[src/rtl/tick_prescaler_pkg.sv]
// Shared state encoding and parameter-legality helpers for the tick prescaler.
package tick_pkg;

  typedef enum logic [1:0] {
    ST_STOPPED  = 2'd0,
    ST_RUNNING  = 2'd1,
    ST_STEPPING = 2'd2
  } state_e;

  localparam int unsigned DIVISOR_MIN = 32'd1;

  // Upper bound is 2**cnt_w; widened so cnt_w up to 32 cannot overflow.
  function automatic bit divisor_legal(input int unsigned div, input int unsigned cnt_w);
    longint unsigned max_div;
    max_div = 64'd1 << cnt_w;
    return (div >= DIVISOR_MIN) && (64'(div) <= max_div);
  endfunction

endpackage

[src/rtl/tick_prescaler_if.sv]
// Control/status bundle for tick_prescaler; square exists only with TICK_PRESCALER_SQUARE_EN.
interface tick_prescaler_if #(
  parameter int CNT_W = 4
) ();
  logic             run;
  logic             step;
  logic             tick;
  logic             busy;
  logic [CNT_W-1:0] phase;
`ifdef TICK_PRESCALER_SQUARE_EN
  logic             square;

  modport master (output run, output step, input tick, input busy, input phase, input square);
  modport slave  (input run, input step, output tick, output busy, output phase, output square);
`else
  modport master (output run, output step, input tick, input busy, input phase);
  modport slave  (input run, input step, output tick, output busy, output phase);
`endif
endinterface

[src/rtl/tick_prescaler_mod_counter.sv]
// CNT_W-bit modulo-DIVISOR counter with clear (priority), enable and terminal-count flag.
module mod_counter #(
  parameter int DIVISOR = 16,
  parameter int CNT_W   = 4
) (
  input  logic             clock,
  input  logic             reset,
  input  logic             i_clr,
  input  logic             i_en,
  output logic [CNT_W-1:0] o_count,
  output logic             o_wrap
);
  localparam logic [CNT_W-1:0] LAST = CNT_W'(DIVISOR - 1);

  logic [CNT_W-1:0] r_count;

  // Wrap compares against DIVISOR-1 so non-power-of-2 divisors work.
  assign o_wrap  = (r_count == LAST);
  assign o_count = r_count;

  always_ff @(posedge clock) begin
    if (reset) begin
      r_count <= {CNT_W{1'b0}};
    end else if (i_clr) begin
      r_count <= {CNT_W{1'b0}};
    end else if (i_en) begin
      r_count <= o_wrap ? {CNT_W{1'b0}} : (r_count + CNT_W'(1));
    end else begin
      r_count <= r_count;
    end
  end

endmodule

[src/rtl/tick_prescaler.sv]
// Clock-enable prescaler with run/stop/single-step control.
// Optional square-wave output enabled by TICK_PRESCALER_SQUARE_EN.
module tick_prescaler
  import tick_pkg::*;
#(
  parameter int DIVISOR = 16,
  parameter int CNT_W   = 4
) (
  input  logic           clock,
  input  logic           reset,
  tick_prescaler_if.slave bus
);

  if (!divisor_legal(DIVISOR, CNT_W)) begin : g_bad_divisor
    $error("tick_prescaler: DIVISOR out of range 1..2**CNT_W");
  end

  state_e           r_state;
  state_e           w_state_nxt;
  logic             w_clr;
  logic             w_wrap;
  logic             w_tick_nxt;
  logic [CNT_W-1:0] w_count;
  logic             r_tick;
  logic             r_busy;

  mod_counter #(
    .DIVISOR (DIVISOR),
    .CNT_W   (CNT_W)
  ) u_counter (
    .clock   (clock),
    .reset   (reset),
    .i_clr   (w_clr),
    .i_en    (!w_clr),
    .o_count (w_count),
    .o_wrap  (w_wrap)
  );

  // Stop beats a coincident wrap; a step that sees run goes straight to RUNNING.
  always_comb begin
    w_state_nxt = r_state;
    w_clr       = 1'b0;
    w_tick_nxt  = 1'b0;
    case (r_state)
      ST_STOPPED: begin
        w_clr = 1'b1;
        if (bus.run) begin
          w_state_nxt = ST_RUNNING;
        end else if (bus.step) begin
          w_state_nxt = ST_STEPPING;
        end else begin
          w_state_nxt = ST_STOPPED;
        end
      end
      ST_RUNNING: begin
        if (!bus.run) begin
          w_state_nxt = ST_STOPPED;
          w_clr       = 1'b1;
        end else begin
          w_state_nxt = ST_RUNNING;
          w_tick_nxt  = w_wrap;
        end
      end
      ST_STEPPING: begin
        w_tick_nxt = w_wrap;
        if (bus.run) begin
          w_state_nxt = ST_RUNNING;
        end else if (w_wrap) begin
          w_state_nxt = ST_STOPPED;
        end else begin
          w_state_nxt = ST_STEPPING;
        end
      end
      default: begin
        w_state_nxt = ST_STOPPED;
        w_clr       = 1'b1;
      end
    endcase
  end

  always_ff @(posedge clock) begin
    if (reset) begin
      r_state <= ST_STOPPED;
      r_tick  <= 1'b0;
      r_busy  <= 1'b0;
    end else begin
      r_state <= w_state_nxt;
      r_tick  <= w_tick_nxt;
      r_busy  <= (w_state_nxt != ST_STOPPED);
    end
  end

  assign bus.tick  = r_tick;
  assign bus.busy  = r_busy;
  assign bus.phase = w_count;

`ifdef TICK_PRESCALER_SQUARE_EN
  logic r_square;

  // Toggles on each registered tick; holds through STOPPED, cleared only by reset.
  always_ff @(posedge clock) begin
    if (reset) begin
      r_square <= 1'b0;
    end else if (w_tick_nxt) begin
      r_square <= !r_square;
    end else begin
      r_square <= r_square;
    end
  end

  assign bus.square = r_square;
`endif

endmodule

[src/flat_wrapper.sv]
// flat-port wrapper written by rule: the top's interface ports become plain ports
module tick_prescaler_flat import tick_pkg::*;
#(
  parameter int DIVISOR = 16,
  parameter int CNT_W   = 4
)
  (clock, reset, bus_run, bus_step, bus_tick, bus_busy, bus_phase);
  tick_prescaler_if #(.CNT_W(CNT_W)) bus_i ();
  input  logic clock;
  input  logic reset;
  input wire logic [$bits(bus_i.run)-1:0] bus_run;
  input wire logic [$bits(bus_i.step)-1:0] bus_step;
  output wire logic [$bits(bus_i.tick)-1:0] bus_tick;
  output wire logic [$bits(bus_i.busy)-1:0] bus_busy;
  output wire logic [$bits(bus_i.phase)-1:0] bus_phase;
  assign bus_i.run = bus_run;
  assign bus_i.step = bus_step;
  assign bus_tick = bus_i.tick;
  assign bus_busy = bus_i.busy;
  assign bus_phase = bus_i.phase;
  tick_prescaler #(.DIVISOR(DIVISOR), .CNT_W(CNT_W)) u_core (.clock(clock), .reset(reset), .bus(bus_i));
endmodule
[config.mk]
export PLATFORM = ihp-sg13g2
export DESIGN_NAME = tick_prescaler_flat
export DESIGN_NICKNAME = d
export VERILOG_FILES = /design/src/rtl/tick_prescaler_pkg.sv /design/src/rtl/tick_prescaler_if.sv /design/src/rtl/tick_prescaler_mod_counter.sv /design/src/rtl/tick_prescaler.sv /design/src/flat_wrapper.sv
export SDC_FILE = /design/constraint.sdc
export NUM_CORES = 1
export LEC_CHECK = 0
export BUFFER_PORTS_ARGS = -buffer_cell sg13g2_buf_4
export CAP_MARGIN = 20
export CORE_AREA = 24 24 87 90
export DETAILED_ROUTE_END_ITERATION = 8
export DIE_AREA = 0 0 111 114
export SLEW_MARGIN = 15
export SYNTH_ARGS = -nofsm -noshare
export SYNTH_HDL_FRONTEND = slang
export SYNTH_SLANG_ARGS = --single-unit
[constraint.sdc]
create_clock -name clock -period 1.2 [get_ports clock]
set_input_delay 0.18 -clock clock [delete_from_list [all_inputs] [get_ports clock]]
set_output_delay 0.18 -clock clock [all_outputs]
set_load 0.1 [all_outputs]
[ihp-sg13g2_excerpts/config.mk]
# Some lines of ihp-sg13g2/config.mk
# A value set with ?= is a default, which the design's own settings replace.
export DONT_USE_CELLS += \
sg13g2_lgcp_1 \
sg13g2_sighold \
sg13g2_slgcp_1 \
sg13g2_dfrbp_2
export CORE_MARGIN ?= 17.5
export PLACE_DENSITY ?= 0.65
export MIN_ROUTING_LAYER    ?= Metal2
export MAX_ROUTING_LAYER    ?= Metal5
[ihp-sg13g2_excerpts/tech.lef]
# Some lines of ihp-sg13g2/lef/sg13g2_tech.lef
LAYER Metal2
  TYPE ROUTING ;
  DIRECTION VERTICAL ;
  PITCH 0.48 ;
  WIDTH 0.20 ;
END Metal2
LAYER Metal3
  TYPE ROUTING ;
  DIRECTION HORIZONTAL ;
  PITCH 0.42 ;
  WIDTH 0.20 ;
END Metal3
LAYER Metal4
  TYPE ROUTING ;
  DIRECTION VERTICAL ;
  PITCH 0.48 ;
  WIDTH 0.20 ;
END Metal4
LAYER Metal5
  TYPE ROUTING ;
  DIRECTION HORIZONTAL ;
  PITCH 0.42 ;
  WIDTH 0.20 ;
END Metal5
# Some lines of ihp-sg13g2/lef/sg13g2_stdcell.lef
SITE CoreSite
  CLASS CORE ;
  SIZE 0.48 BY 3.78 ;
END CoreSite
[ihp-sg13g2_excerpts/setRC.tcl]
# Some lines of ihp-sg13g2/setRC.tcl
# Resistance in kohm and capacitance in pF, per um of wire. Final timing uses extracted values instead.
set_layer_rc -layer Metal2 -resistance 2.53519E-03 -capacitance 1.69121E-04
set_layer_rc -layer Metal3 -resistance 1.54329E-03 -capacitance 1.82832E-04
set_layer_rc -layer Metal4 -resistance 6.31424E-04 -capacitance 1.66454E-04
set_layer_rc -layer Metal5 -resistance 6.84051E-04 -capacitance 8.57431E-05
set_wire_rc -signal -resistance 2.07259E-03 -capacitance 1.73072E-04
set_wire_rc -clock -resistance 2.48603E-03 -capacitance 1.44812E-04
[ihp-sg13g2_excerpts/cells.lib]
/* Parts of the Liberty data used for synthesis and timing (excerpt, values as in the source).
   Cells: for some kinds of gate, the type with the most instances after synthesis of the first run.
   Some cells of the worst setup path after layout of the first run are included. Delay tables are
   given for some arcs of that path, cut to the rows and columns near its slews and loads.
   Everything else is left out. */
/* ihp-sg13g2/lib/sg13g2_stdcell_typ_1p20V_25C.lib */
library (sg13g2_stdcell_typ_1p20V_25C) {
  delay_model : table_lookup;
  capacitive_load_unit (1,pf);
  leakage_power_unit : "1pW";
  time_unit : "1ns";
  voltage_unit : "1V";
  input_threshold_pct_fall : 50;
  input_threshold_pct_rise : 50;
  nom_temperature : 25;
  nom_voltage : 1.2;
  output_threshold_pct_fall : 50;
  output_threshold_pct_rise : 50;
  slew_lower_threshold_pct_fall : 20;
  slew_lower_threshold_pct_rise : 20;
  slew_upper_threshold_pct_fall : 80;
  slew_upper_threshold_pct_rise : 80;
  operating_conditions (sg13g2_stdcell_typ_1p20V_25C) {
    process : 1;
    temperature : 25;
    voltage : 1.2;
  }
  lu_table_template (TIMING_DELAY_7x7ds1) {
    variable_1 : input_net_transition;
    variable_2 : total_output_net_capacitance;
  }
  cell (sg13g2_buf_4) {
    area : 14.5152;
    pin (X) {
      direction : "output";
      function : "A";
      timing () {
        related_pin : "A";
        timing_sense : positive_unate;
        timing_type : combinational;
        cell_rise (TIMING_DELAY_7x7ds1) {
          index_1 ("0.0966, 0.174");
          index_2 ("0.0936, 0.156");
          values ( \
            "0.189354, 0.233147", \
            "0.221334, 0.264958" \
          );
        }
      }
    }
    pin (A) {
      direction : "input";
      capacitance : 0.00370215;
    }
  }
  cell (sg13g2_dfrbpq_1) {
    area : 48.9888;
    cell_leakage_power : 510.516;
    pin (Q) {
      direction : "output";
      function : "IQ";
      timing () {
        related_pin : "CLK";
        timing_sense : non_unate;
        timing_type : rising_edge;
        cell_rise (TIMING_DELAY_7x7ds1) {
          index_1 ("0.0186, 0.0966");
          index_2 ("0.0234, 0.039");
          values ( \
            "0.221556, 0.264872", \
            "0.259702, 0.303134" \
          );
        }
      }
    }
    pin (CLK) {
      direction : "input";
      capacitance : 0.00276968;
    }
    pin (D) {
      direction : "input";
      capacitance : 0.00141962;
    }
    pin (RESET_B) {
      direction : "input";
      capacitance : 0.00508666;
    }
    ff (IQ,IQN) {
      clear : "RESET_B'";
      clocked_on : "CLK";
      next_state : "D";
    }
  }
  cell (sg13g2_nor2_1) {
    area : 7.2576;
    cell_leakage_power : 82.9235;
    pin (Y) {
      direction : "output";
      function : "!(A+B)";
    }
    pin (A) {
      direction : "input";
      capacitance : 0.00304068;
    }
    pin (B) {
      direction : "input";
      capacitance : 0.00291906;
    }
  }
  cell (sg13g2_xor2_1) {
    area : 14.5152;
    cell_leakage_power : 184.817;
    pin (X) {
      direction : "output";
      function : "(A^B)";
    }
    pin (A) {
      direction : "input";
      capacitance : 0.00574527;
    }
    pin (B) {
      direction : "input";
      capacitance : 0.00513561;
    }
  }
}
==> After elaboration in Yosys (flattened, before gate mapping) <==
Index checks and enable logic that the tools add are counted.
Widths: inputs -> output; s select.
{ "totals": {"reg_bits": 8, "in_bits": 4, "wordCells": 21} }
{ "op_classes": {"addsub": 1, "eq_ne": 3, "muxes": 10, "reduce_logical": 3} }
{ "op_table": {"columns": ["op", "n"], "rows": [
  ["$mux 2", 4],
  ["$pmux 2 s3", 1],
  ["$add 4x1->4 const B", 1],
  ["$eq 4x4->1 const B", 1],
  ["$pmux 1 s2", 2],
  ["$mux 1", 3],
  ["$reduce_or 3->1", 1],
  ["$eq 2x1->1 const B", 1],
  ["$eq 2x2->1 const B", 1],
  ["$logic_not 2->1", 1],
  ["$reduce_bool 2->1", 1]
]} }

==> Logic depth before layout (Yosys ltp) <==
Gate-level depths: netlist of the first run.
{ "depth": {"ltp_word": 5, "depth_mapped": 3, "mapped_depth_nobuf": 3} }

==> By module <==
A second synthesis of the first run with hierarchy kept.
{ "unflattened": {"hier_cells": 36, "hier_area_um2": 684.0} }
{ "by_module_without_submodules": {"columns": ["mod", "instances", "cells_each", "area_per_inst_um2"], "rows": [
  ["mod_counter", 1, 17, 346.6],
  ["tick_prescaler", 1, 19, 337.5]
]} }

==> Worst setup path before layout of the first run <==
No wires, ideal clock.
{ "synth_path": {"path_type": "register to register", "start": "register u_core.u_counter.r_count[0] (netlist: u_core.u_counter.o_count[0])", "end": "register u_core.r_busy (netlist: u_core.bus.busy)", "setup_time_ns": 0.124, "arrival_ns": 0.901, "required_ns": 1.076, "slack_ns": 0.176, "path_stages_with_launch": 4, "n_path_buf": 0, "path_cell_list": "dfrbpq_1 -> nand4_1 -> nor3_1 -> nor4_1"} }
{ "synth_via": {"elab_chain_len": 5} }
{ "synth_rtl": {"columns": ["item", "line_no", "text"], "rows": [
  ["from (decl)", "tick_prescaler_mod_counter.sv:15", "logic [CNT_W-1:0] r_count;"],
  ["from (signal assigned)", "tick_prescaler_mod_counter.sv:23", "r_count <= {CNT_W{1'b0}};"],
  ["from (signal assigned)", "tick_prescaler_mod_counter.sv:25", "r_count <= {CNT_W{1'b0}};"],
  ["from (signal assigned)", "tick_prescaler_mod_counter.sv:27", "r_count <= o_wrap ? {CNT_W{1'b0}} : (r_count + CNT_W'(1));"],
  ["$eq 4x4->1", "tick_prescaler_mod_counter.sv:18", "assign o_wrap = (r_count == LAST);"],
  ["$mux 2", "tick_prescaler.sv:68", "end else if (w_wrap) begin"],
  ["$mux 2", "tick_prescaler.sv:66", "if (bus.run) begin"],
  ["$pmux 2 s3", "tick_prescaler.sv:44", "case (r_state)"],
  ["$reduce_bool 2->1", "tick_prescaler.sv:89", "r_busy <= (w_state_nxt != ST_STOPPED);"],
  ["to (signal assigned)", "tick_prescaler.sv:89", null],
  ["to (decl)", "tick_prescaler.sv:25", "logic r_busy;"]
]} }
No other way between the ends.
A chain may end at the register's enable or synchronous reset.

==> Worst setup path in the final report of the first run <==
{ "layout_path": {"start": "register u_core.u_counter.r_count[0] (netlist: u_core.u_counter.o_count[0])", "end": "output bus_phase[0]"} }
{ "layout_lines": {"columns": ["item", "line_no", "text"], "rows": [
  ["to (decl)", "flat_wrapper.sv:15", "output wire logic [$bits(bus_i.phase)-1:0] bus_phase;"]
]} }
No word-level cell between the ends.

==> Use of the excerpt's cells after synthesis of the first run <==
{ "synth_cells_by_type": {"columns": ["lib_cell", "n", "area_um2"], "rows": [
  ["dfrbpq_1", 8, 391.9],
  ["nor2_1", 5, 36.3],
  ["xor2_1", 2, 29.0],
  ["types not in the excerpt (15)", 19, 179.6],
  ["total", 34, 636.9]
]} }

==> Cell delays on the worst setup path of the routed design of the first run <==
Loads are pin plus wire capacitance. Wire resistance can move a delay away from a plain table lookup.
{ "layout_path_start": {"path_type": "register to output", "launch_clk_at_ns": 0.1478} }
{ "layout_path_arcs": {"columns": ["lib_cell", "pins", "edge_in_out", "input_wire_delay_ns", "in_slew_ns", "load_pF", "arc_delay_ns", "t_out_ns"], "rows": [
  ["dfrbpq_1", "CLK -> Q", "rise -> rise", 0.0000, 0.0455, 0.0253, 0.2400, 0.3878],
  ["buf_4", "A -> X", "rise -> rise", 0.0001, 0.1086, 0.1062, 0.2016, 0.5894]
]} }
{ "layout_capture": {"arrival_ns": 0.5920, "required_ns": 1.0200, "slack_ns": 0.4280} }

==> impl_summary.txt, run 1 <==
----------------------------------------------------
[Logic synthesis]
  Most used flip-flop cell after synthesis ... sg13g2_dfrbpq_1
  Sequential element share of the synthesized area ... 0.615
  Synthesized netlist cell count ... 34
  Number of distinct library cells after synthesis ... 18
  Area fraction of the dominant cell type after synthesis ... 0.615
  Cell with the most instances after synthesis ... sg13g2_dfrbpq_1
  Commonest cells post-synth ... sg13g2_dfrbpq_1, sg13g2_nor2_1, sg13g2_nor3_1
  Top area cells in the synthesized netlist ... sg13g2_dfrbpq_1, sg13g2_nor2_1, sg13g2_xor2_1
  Avg Cell Area, Syn ... 18.7 sq um
  Cell type with the highest aggregate area in the netlist ... sg13g2_dfrbpq_1
  Post-synthesis sequential element count ... 8
  Number of synthesis warnings ... 1
  Mapped Area ... 637 sq um

[Pwr]
  Static Leak ... 0.185 uW
  Peak supply drop ... 2660 uV
  Cell Pwr Density ... 608 nW/um^2
  Power after layout ... 514 uW

[Setup path]
  Critical path launch point type ... flip-flop
  Worst Reg2Reg Path Length in Cells ... 3
  Class of the most critical setup path ... reg -> out
  Critical path capture point type ... output port
  Slowest cell on the critical path ... sg13g2_dfrbpq_1
  CP delay by family, top ... flip-flops
  Endpoint of the worst-slack reg-to-reg timing path ... u_core.bus.busy
  Worst Path Max Fanout ... 6
  Delay of the slowest critical-path stage ... 240 ps
  Reg2Reg Setup Slack ... 470 ps
  Data required time of the worst path ... 1020 ps
  CP Buf/Inv Count ... 1
  Worst R2R Start ... u_core.u_counter.o_count[0]
  Data arrival time of the worst path ... 590 ps
  Cell-by-cell trace of the critical path ... buf_4

[Floorplan]
  Placeable core area ... 3800 sq um
  Top Ports ... 10
  Effective utilization at floorplan ... 0.167
  Tapcells ... 0
  DIE WIDTH ... 111 um
  Chip Height ... 114 um
  Die ar. ... 12,700 sq um
  Cell Rows ... 16

[STA]
  Max_slew headroom ... 0.937
  Total Neg Setup Slack ... 0 ps
  Setup repair after global routing missed its margin ... false
  WHS ... 172 ps
  Pins over their slew limit ... 0
  Endpoints failing hold ... 0
  Share of the clock period used by the worst path after layout ... 0.643
  Transition time of the tightest slew-check pin ... 158 ps
  Upper clock frequency limit ... 1300 MHz
  Min cycle time layout ... 772 ps
  Worst Clk Skew ... 1.32 ps
  Slack of the critical path ... 428 ps
  Pins over their fanout limit ... 0
  Setup violators final ... 0

[Route]
  Number of detailed-route iterations in the first pass ... 3
  # DRC ... 0
  Total detailed-routing wirelength ... 1030 um
  Post-route antenna net violation count ... 0
  Via count normalized by instance count ... 4.51
  Vias post-DR ... 239
  Metal4 WL post-DR ... 0 um
  Count of routing violations after the opening detailed-route iteration ... 7
  Final routed wire length divided by cell count ... 19.4 um
  Amount of wire on Metal3 after detailed routing ... 424 um
  Total routed wire length on the Metal2 layer ... 603 um

[Clock network]
  CTS Sinks ... 8
  Depth of the CTS H-tree ... 1
  Clock tree from TritonCTS ... done
  TritonCTS buffer count ... 3
  Buffer depth of the longest clock path ... 2
  Hold_buf cts ... 0
  Number of resized instances in the post-cts repair step ... 0
  Total setup buffers inserted after CTS ... 0
  Clock slew seen by the registers of the worst setup and hold paths ... 50 ps
  CTS Root Cell ... sg13g2_buf_2
  Source-to-sink clock delay at the later pin of the worst-skew pair ... 150 ps

[GRT]
  Global routing usage on Metal3 ... 0.0213
  Grt total ovfl ... 0
  Global-route wire length before repair ... 1630 um
  Maximum number of pins on one net before global-route repair ... 7
  Number of global-route vias before repair ... 252
  GR Util All Layers ... 0.0131
  Metal4 track demand over resource in global routing ... 0
  Metal2 layer usage reported by global route ... 0.0328
  Highest-utilization routing layer at the global route stage ... Metal2
  Antenna violations before repair ... 0

[Place]
  Pre-CTS WS ... 471 ps
  Placer's final routability congestion estimate ... 0.490
  Hpwl dp ... 862 um
  Number of port buffers ... 9

[Job]
  Number of violations of the max-capacitance limit ... 0

[Layout]
  End-of-flow core utilization ... 0.222
  Area growth from synthesis to final layout ... 32.8%
  Antenna diode instance count ... 0
  Final layout net count ... 59
  Fraction of final layout cells sized beyond drive strength 1 ... 0.226

[Status]
  Run status ... finished, final reports clean

[Worst hold path]
  Class of the tightest hold or removal check ... in -> reg
  Hold path startpoint ... reset
  Min-Delay Path Depth ... 2
  Worst min-delay path endpoint ... u_core.r_state[0]

----------------------------------------------------
where the power goes:
group          total [uW]  switching (uW)  internal (uW)
logic                40.5            25.5           15.0
clock network         102            52.4           49.3
registers             372            4.16            367
total                 514            82.1            432
logic make-up after synthesis:
logic type	after synthesis	share of synthesized area
and+or+nand+nor	18	0.254
DFF	8	0.615
xor gates and xnor gates	3	0.0684
AOI/OAI and AO/OA	2	0.0342
buffers and inverters	2	0.0171
other	1	0.0114
worst max path at each step:
stage	start	to	slack, ps	depth (start not counted)
after detailed placement	bus_run	u_core.u_counter.o_count[1]	470	4
final	u_core.u_counter.o_count[0]	bus_phase[0]	430	1
after global placement	u_core.u_counter.o_count[0]	u_core.bus.busy	490	3
after floorplan	u_core.u_counter.o_count[0]	u_core.bus.busy	180	3
after CTS	u_core.u_counter.o_count[0]	bus_phase[0]	410	1
after global routing	u_core.u_counter.o_count[0]	bus_phase[0]	370	1
metal layers:
metal | up-vias | part of all wire
Metal1 | 151 | -
Metal2 | 88 | 0.59
Metal4 | 0 | 0
Metal3 | 0 | 0.41
Metal5 | - | 0
worst reg2reg max path, stage delays in order (launching register included):
cell and delay, ps:
sg13g2_dfrbpq_1 240, sg13g2_nand4_1 190, sg13g2_nor3_1 120, sg13g2_nor4_1 70
placed cells by master, fill, tap and decap left out:
| cell type | synthesis | layout |
|---|---|---|
| sg13g2_xor2_1 | 2 | 2 |
| sg13g2_nor4_1 | 2 | 2 |
| sg13g2_dfrbpq_1 | 8 | 8 |
| sg13g2_o21ai_1 | 1 | 1 |
| sg13g2_nand2_1 | 1 | 1 |
| sg13g2_a21o_1 | 1 | 1 |
| sg13g2_buf_2 | 0 | 3 |
| sg13g2_tiehi | 1 | 8 |
| sg13g2_nand3b_1 | 1 | 1 |
| sg13g2_nand2b_1 | 1 | 1 |
| sg13g2_xnor2_1 | 1 | 1 |
| sg13g2_nor3_1 | 3 | 3 |
| sg13g2_buf_4 | 0 | 9 |
| sg13g2_inv_1 | 2 | 2 |
| sg13g2_or2_1 | 1 | 1 |
| sg13g2_and2_1 | 1 | 1 |
| sg13g2_nand4_1 | 1 | 1 |
| sg13g2_nand3_1 | 1 | 1 |
| sg13g2_nor2b_1 | 1 | 1 |
| sg13g2_nor2_1 | 5 | 5 |
cell type report:
cell class / instances / area [sq um]
Multi-Input combinational cell: 23 / 227
Timing Repair Buffer: 9 / 131
Sequential cell: 8 / 392
Clock buffer: 3 / 27.2
Fill cell: 284 / 2960
Inverter: 2 / 10.9
Tie cell: 8 / 58.1
through the flow:
stage	cell area, sq um	cells
finish	846	53
global route	846	53
CTS	846	53
detailed placement	818	50
global placement	818	50
floorplan	688	41
flip-flops by register name, indices dropped and copies added (netlist names):
name,count
u_core.u_counter.o_count,4
u_core.r_state,2
u_core.bus.busy,1
u_core.bus.tick,1
Note: power is estimated with default switching activity, not from simulation.
==> inputs of run 2 (changes only) <==
clock period = 0.8 ns   (was 1.2 ns; I/O delays follow)
==> run 2 against run 1 <==
Compared with the run above: non-clock buffer count did not move; worst setup slack got worse by 340 ps; via count rose by 12%; final area rose by 1.7%; total power rose by 56%; utilization rose by 0.38 points; sequential share of layout area rose by 0.062 points; clock power rose by 76%; register-to-register slack got worse by 390 ps.
==> impl_summary.txt, run 2 (synthesis gave the netlist of run 1 again) <==
----------------------------------------------------
[Place]
  Pre-CTS WS ... 93.1 ps
  Total cell area at the placement stage ... 826 sq um
  Placer's final routability congestion estimate ... 0.490
  Number of port buffers ... 9
  Placed cell count ... 50
  Hpwl dp ... 915 um

[GRT]
  Number of global-route vias before repair ... 271
  Global-route wire length before repair ... 1760 um
  Antenna violations before repair ... 0
  Maximum number of pins on one net before global-route repair ... 7
  Grt total ovfl ... 0
  GR Util All Layers ... 0.0136

[Layout]
  Most common cell after layout, fill and taps aside ... sg13g2_buf_4
  End-of-flow core utilization ... 0.226
  Top library cells by usage in the layout, fill and taps aside ... sg13g2_buf_4, sg13g2_tiehi, sg13g2_nor2_1
  Final layout net count ... 59
  Fraction of final layout cells sized beyond drive strength 1 ... 0.296
  Filler cell count ... 281
  Area growth from synthesis to final layout ... 35.0%
  Number of flip-flops under the largest register name ... 4
  Post-route cell area ... 860 sq um
  Finished Layout Cells ... 54
  Antenna diode instance count ... 0

[Floorplan]
  Tapcells ... 0
  Placeable core area ... 3800 sq um
  Die ar. ... 12,700 sq um
  Effective utilization at floorplan ... 0.167
  DIE WIDTH ... 111 um
  Chip Height ... 114 um
  Cell Rows ... 16
  Top Ports ... 10

[STA]
  Transition time of the tightest slew-check pin ... 179 ps
  Pins over their fanout limit ... 0
  Setup violators final ... 0
  Upper clock frequency limit ... 1400 MHz
  Slack of the critical path ... 83.4 ps
  Share of the clock period used by the worst path after layout ... 0.896
  Pins over their slew limit ... 0
  Setup repair after global routing missed its margin ... false
  Min cycle time layout ... 717 ps
  Endpoints failing hold ... 0
  Worst Clk Skew ... 1.13 ps
  Max_slew headroom ... 0.929

[Status]
  Run status ... finished, final reports clean

[Setup path]
  CP delay by family, top ... simple AND/OR/NAND/NOR gates
  Slowest cell on the critical path ... sg13g2_dfrbpq_2
  Worst Reg2Reg Path Length in Cells ... 3
  Worst setup startpoint ... u_core.u_counter.o_count[1]
  Delay of the slowest critical-path stage ... 220 ps
  Data arrival time of the worst path ... 760 ps
  Critical path capture point type ... flip-flop
  Critical path launch point type ... flip-flop
  Data required time of the worst path ... 840 ps
  Worst Path Max Fanout ... 5
  Number of cells on the critical path ... 3
  Class of the most critical setup path ... reg -> reg
  Worst R2R Start ... u_core.u_counter.o_count[1]
  CP Buf/Inv Count ... 0
  Cell-by-cell trace of the critical path ... nand4_1 -> o21ai_1 -> nor4_1

[Clock network]
  Depth of the CTS H-tree ... 1
  Hold_buf cts ... 0
  TritonCTS buffer count ... 3
  Clock tree from TritonCTS ... done
  CTS Sinks ... 8
  Total setup buffers inserted after CTS ... 0
  Buffer depth of the longest clock path ... 2
  Number of resized instances in the post-cts repair step ... 0
  Source-to-sink clock delay at the later pin of the worst-skew pair ... 150 ps
  Clock slew seen by the registers of the worst setup and hold paths ... 50 ps
  CTS Root Cell ... sg13g2_buf_2

[Route]
  Count of routing violations after the opening detailed-route iteration ... 20
  # DRC ... 0
  Total detailed-routing wirelength ... 1130 um
  Post-route antenna net violation count ... 0
  Via count normalized by instance count ... 4.94
  Final routed wire length divided by cell count ... 21.0 um
  Amount of wire on Metal3 after detailed routing ... 450 um
  Number of detailed-route iterations in the first pass ... 2
  Total routed wire length on the Metal2 layer ... 682 um
  Metal4 WL post-DR ... 0 um
  Vias post-DR ... 267

[Job]
  Number of violations of the max-capacitance limit ... 0

[Pwr]
  Cell Pwr Density ... 930 nW/um^2
  Peak supply drop ... 1690 uV
  Static Leak ... 0.185 uW

[Worst hold path]
  Class of the tightest hold or removal check ... in -> reg
  Hold path startpoint ... reset
  Min-Delay Path Depth ... 2

----------------------------------------------------
## run 2: cell types whose count changed in the layout (fill, tap and decap cells not counted), sizes merged
cell  before  now
buf       12   13
## run 2: metrics by stage
stage / TNS, ps / hold slack (ps) / power [uW]
final: 0 / 106 / 800
after global routing: 0 / 94.5 / 827
after CTS: 0 / 100 / 803
after detailed placement: 0 / 270 / 627
after global placement: 0 / 270 / 626
after floorplan: -48.3 / 178 / 604
## run 2: path summary, 6_finish.rpt
check	slack, ps	endpoint
worst max-delay path	80	u_core.r_state[1]
worst max register to register	80	u_core.r_state[1]
worst min-delay path	110	u_core.r_state[0]
worst min register to register	310	u_core.u_counter.o_count[0]
## run 2: where the power goes
group / internal, uW / switching, uW
Clock: 88.2 / 92.0
Combinational: 22.5 / 38.4
Sequential: 551 / 6.95
Total: 662 / 137
## run 2: per-layer routing
| layer | up-vias | track usage | part of all wire |
|---|---|---|---|
| Metal3 | 0 | 0.0202 | 0.40 |
| Metal1 | 152 | - | - |
| Metal5 | - | 0 | 0 |
| Metal4 | 0 | 0 | 0 |
| Metal2 | 115 | 0.0366 | 0.60 |
## run 2: area by class of cell
cell class	count	area, sq um	area share
clock buffer	4	34.5	0.0401
tie	8	58.1	0.0675
inverter	2	10.9	0.0127
sequential	8	399	0.464
timing repair buffer	9	131	0.152
multi-input combinational	23	227	0.264
==> inputs of run 3 (changes only) <==
SYNTH_HIERARCHICAL = 1   (was default)
==> run 3 against run 2 <==
Compared with the run above: the run now ends with setup timing unresolved; wire length grew 5.5%; sequential power is essentially flat; combinational power grew 28%; total power grew 0.56%; critical path type unchanged; largest power group unchanged.
==> impl_summary.txt, run 3 <==
----------------------------------------------------
[Floorplan]
  Effective utilization at floorplan ... 0.180
  DIE WIDTH ... 111 um
  Tapcells ... 0
  Top Ports ... 10
  Chip Height ... 114 um
  Cell Rows ... 16
  Placeable core area ... 3800 sq um
  Die ar. ... 12,700 sq um

[Logic synthesis]
  Cell with the most instances after synthesis ... sg13g2_dfrbpq_1
  Number of synthesis warnings ... 5
  Area fraction of the dominant cell type after synthesis ... 0.573
  Mapped Area ... 684 sq um
  Post-synthesis sequential element count ... 8
  Most used flip-flop cell after synthesis ... sg13g2_dfrbpq_1
  Synthesized netlist cell count ... 36
  Number of distinct library cells after synthesis ... 18
  Cell type with the highest aggregate area in the netlist ... sg13g2_dfrbpq_1
  Sequential element share of the synthesized area ... 0.573
  Commonest cells post-synth ... sg13g2_dfrbpq_1, sg13g2_inv_1, sg13g2_nor3_1, sg13g2_xor2_1
  Top area cells in the synthesized netlist ... sg13g2_dfrbpq_1, sg13g2_xor2_1, sg13g2_nor3_2
  Avg Cell Area, Syn ... 19.0 sq um

[Layout]
  FF/Latch Area ... 403 sq um
  Area of combinational cells with multiple inputs ... 279 sq um
  Post-route cell area ... 978 sq um
  Antenna diode instance count ... 0
  Final layout net count ... 66
  Top library cells by usage in the layout, fill and taps aside ... sg13g2_buf_4, sg13g2_tiehi, sg13g2_buf_1, sg13g2_dfrbpq_2, sg13g2_buf_2
  Number of flip-flops under the largest register name ... 4
  Filler cell count ... 273
  Fraction of final layout cells sized beyond drive strength 1 ... 0.459
  Most common cell after layout, fill and taps aside ... sg13g2_buf_4
  Area growth from synthesis to final layout ... 43.0%

[Setup path]
  Cell-by-cell trace of the critical path ... nand2_2 -> mux2_2 -> inv_4 -> nand4_1 -> xor2_1 -> nor3_2
  Class of the most critical setup path ... reg -> reg
  Delay of the slowest critical-path stage ... 200 ps
  Critical path launch point type ... flip-flop
  Slowest cell on the critical path ... sg13g2_dfrbpq_2
  Critical path capture point type ... flip-flop
  Data required time of the worst path ... 820 ps
  CP delay by family, top ... simple AND/OR/NAND/NOR gates
  Data arrival time of the worst path ... 890 ps
  Worst Path Max Fanout ... 3
  CP Buf/Inv Count ... 1

[Place]
  Number of port buffers ... 9
  Hpwl dp ... 972 um
  Pre-CTS WS ... -63.7 ps
  Total cell area at the placement stage ... 918 sq um
  Placer's final routability congestion estimate ... 0.488

[Clock network]
  Depth of the CTS H-tree ... 1
  CTS Root Cell ... sg13g2_buf_2
  Hold_buf cts ... 0
  Clock tree from TritonCTS ... done
  Clock slew seen by the registers of the worst setup and hold paths ... 40 ps
  Total setup buffers inserted after CTS ... 0
  Buffer depth of the longest clock path ... 2
  Source-to-sink clock delay at the later pin of the worst-skew pair ... 150 ps
  CTS Sinks ... 8
  TritonCTS buffer count ... 3

[STA]
  Setup repair after global routing missed its margin ... true
  Endpoints failing hold ... 0
  Total Neg Setup Slack ... -210 ps
  Upper clock frequency limit ... 1160 MHz
  Pins over their fanout limit ... 0
  Share of the clock period used by the worst path after layout ... 1.08
  Worst Clk Skew ... 4.24 ps
  Max_slew headroom ... 0.950
  Transition time of the tightest slew-check pin ... 126 ps
  Setup violators final ... 4
  WHS ... 133 ps
  Slack of the critical path ... -65.2 ps
  Pins over their slew limit ... 0
  Min cycle time layout ... 865 ps

[Status]
  Failing checks ... setup timing
  Run status ... complete, but fails checks

[Route]
  Via count normalized by instance count ... 4.33
  # DRC ... 0
  Number of detailed-route iterations in the first pass ... 2
  Vias post-DR ... 264
  Total detailed-routing wirelength ... 1200 um
  Final routed wire length divided by cell count ... 19.6 um
  Post-route antenna net violation count ... 0
  Count of routing violations after the opening detailed-route iteration ... 22

[Pwr]
  Share of total power consumed by net switching ... 0.166
  Peak supply drop ... 2080 uV
  Static Leak ... 0.180 uW
  Net Sw Power ... 134 uW
  Cell Pwr Density ... 822 nW/um^2
  Power after layout ... 804 uW
  Sequential Power Share ... 0.692
  Share of total power in combinational logic ... 0.097
  Share of power burned in the clock network ... 0.211
  Cell internal power dissipation ... 670 uW

[GRT]
  Global-route wire length before repair ... 1760 um
  GR Util All Layers ... 0.0146
  Number of global-route vias before repair ... 276
  Maximum number of pins on one net before global-route repair ... 9
  Grt total ovfl ... 0
  Antenna violations before repair ... 0

[Worst hold path]
  Class of the tightest hold or removal check ... in -> reg

[Job]
  Number of violations of the max-capacitance limit ... 0

----------------------------------------------------
==> run 3: area by class of cell <==
class | instances | area share
clock buffer | 4 | 0.0353
inverter | 4 | 0.0278
multi-input combinational | 22 | 0.286
sequential | 8 | 0.412
tie | 8 | 0.0594
timing repair buffer | 15 | 0.180
==> run 3: path summary, 6_finish.rpt <==
kind         slack, ps                         from  depth (start not counted)                           to
max                -70            u_core/r_state[0]                          6  u_core/u_counter/o_count[3]
min                130                        reset                          2  u_core/u_counter/o_count[2]
max reg2reg        -70            u_core/r_state[0]                          6  u_core/u_counter/o_count[3]
min reg2reg        360  u_core/u_counter/o_count[0]                          2  u_core/u_counter/o_count[0]
==> run 3: per-stage QoR <==
step / instances / util
CTS: 61 / 0.250
finish: 61 / 0.257
detailed placement: 57 / 0.241
global placement: 57 / 0.241
global route: 61 / 0.257
floorplan: 42 / -
==> run 3: layer usage <==
metal   wire, um  vias to the layer above  part of all wire  global-route usage
Metal1         -                      167                 -                   -
Metal4         0                        0                 0                   0
Metal2       691                       97              0.58              0.0343
Metal3       504                        0              0.42              0.0253
Metal5         0                        -                 0                   0
==> run 3: worst register-to-register path: stages (launching register included) <==
cell and delay [ps]:
sg13g2_dfrbpq_2 200, sg13g2_nand2_2 50, sg13g2_mux2_2 150, sg13g2_inv_4 30, sg13g2_nand4_1 100, sg13g2_xor2_1 140
sg13g2_nor3_2 80
==> run 3: kinds of logic (layout without fill, tap and decap cells) <==
logic type / after synthesis / count (layout) / share of synthesized area
compound gates: 2 / 2 / 0.0265
xor+xnor: 4 / 4 / 0.0849
buf+inv: 4 / 23 / 0.0318
flops: 8 / 8 / 0.573
mux: 1 / 1 / 0.0292
other cells: 2 / 8 / 0.0212
simple gates: 15 / 15 / 0.233
==> run 3: power by group through the flow <==
| stage | clock network (uW) | logic, uW | registers, uW |
|---|---|---|---|
| after global routing | 195 | 83.7 | 556 |
| after global placement | 0 | 72.3 | 563 |
| final | 170 | 78.0 | 556 |
| after CTS | 177 | 73.9 | 556 |
| after detailed placement | 0 | 73.8 | 564 |
| after floorplan | 0 | 24.3 | 583 |
==> run 3: timing repair <==
| item | CTS | global route |
|---|---|---|
| resized for setup | 0 | 4 |
| endpoints found under the hold margin | 0 | 0 |
| endpoints found under the setup margin | 4 | 6 |
| pin swaps | 4 | 1 |
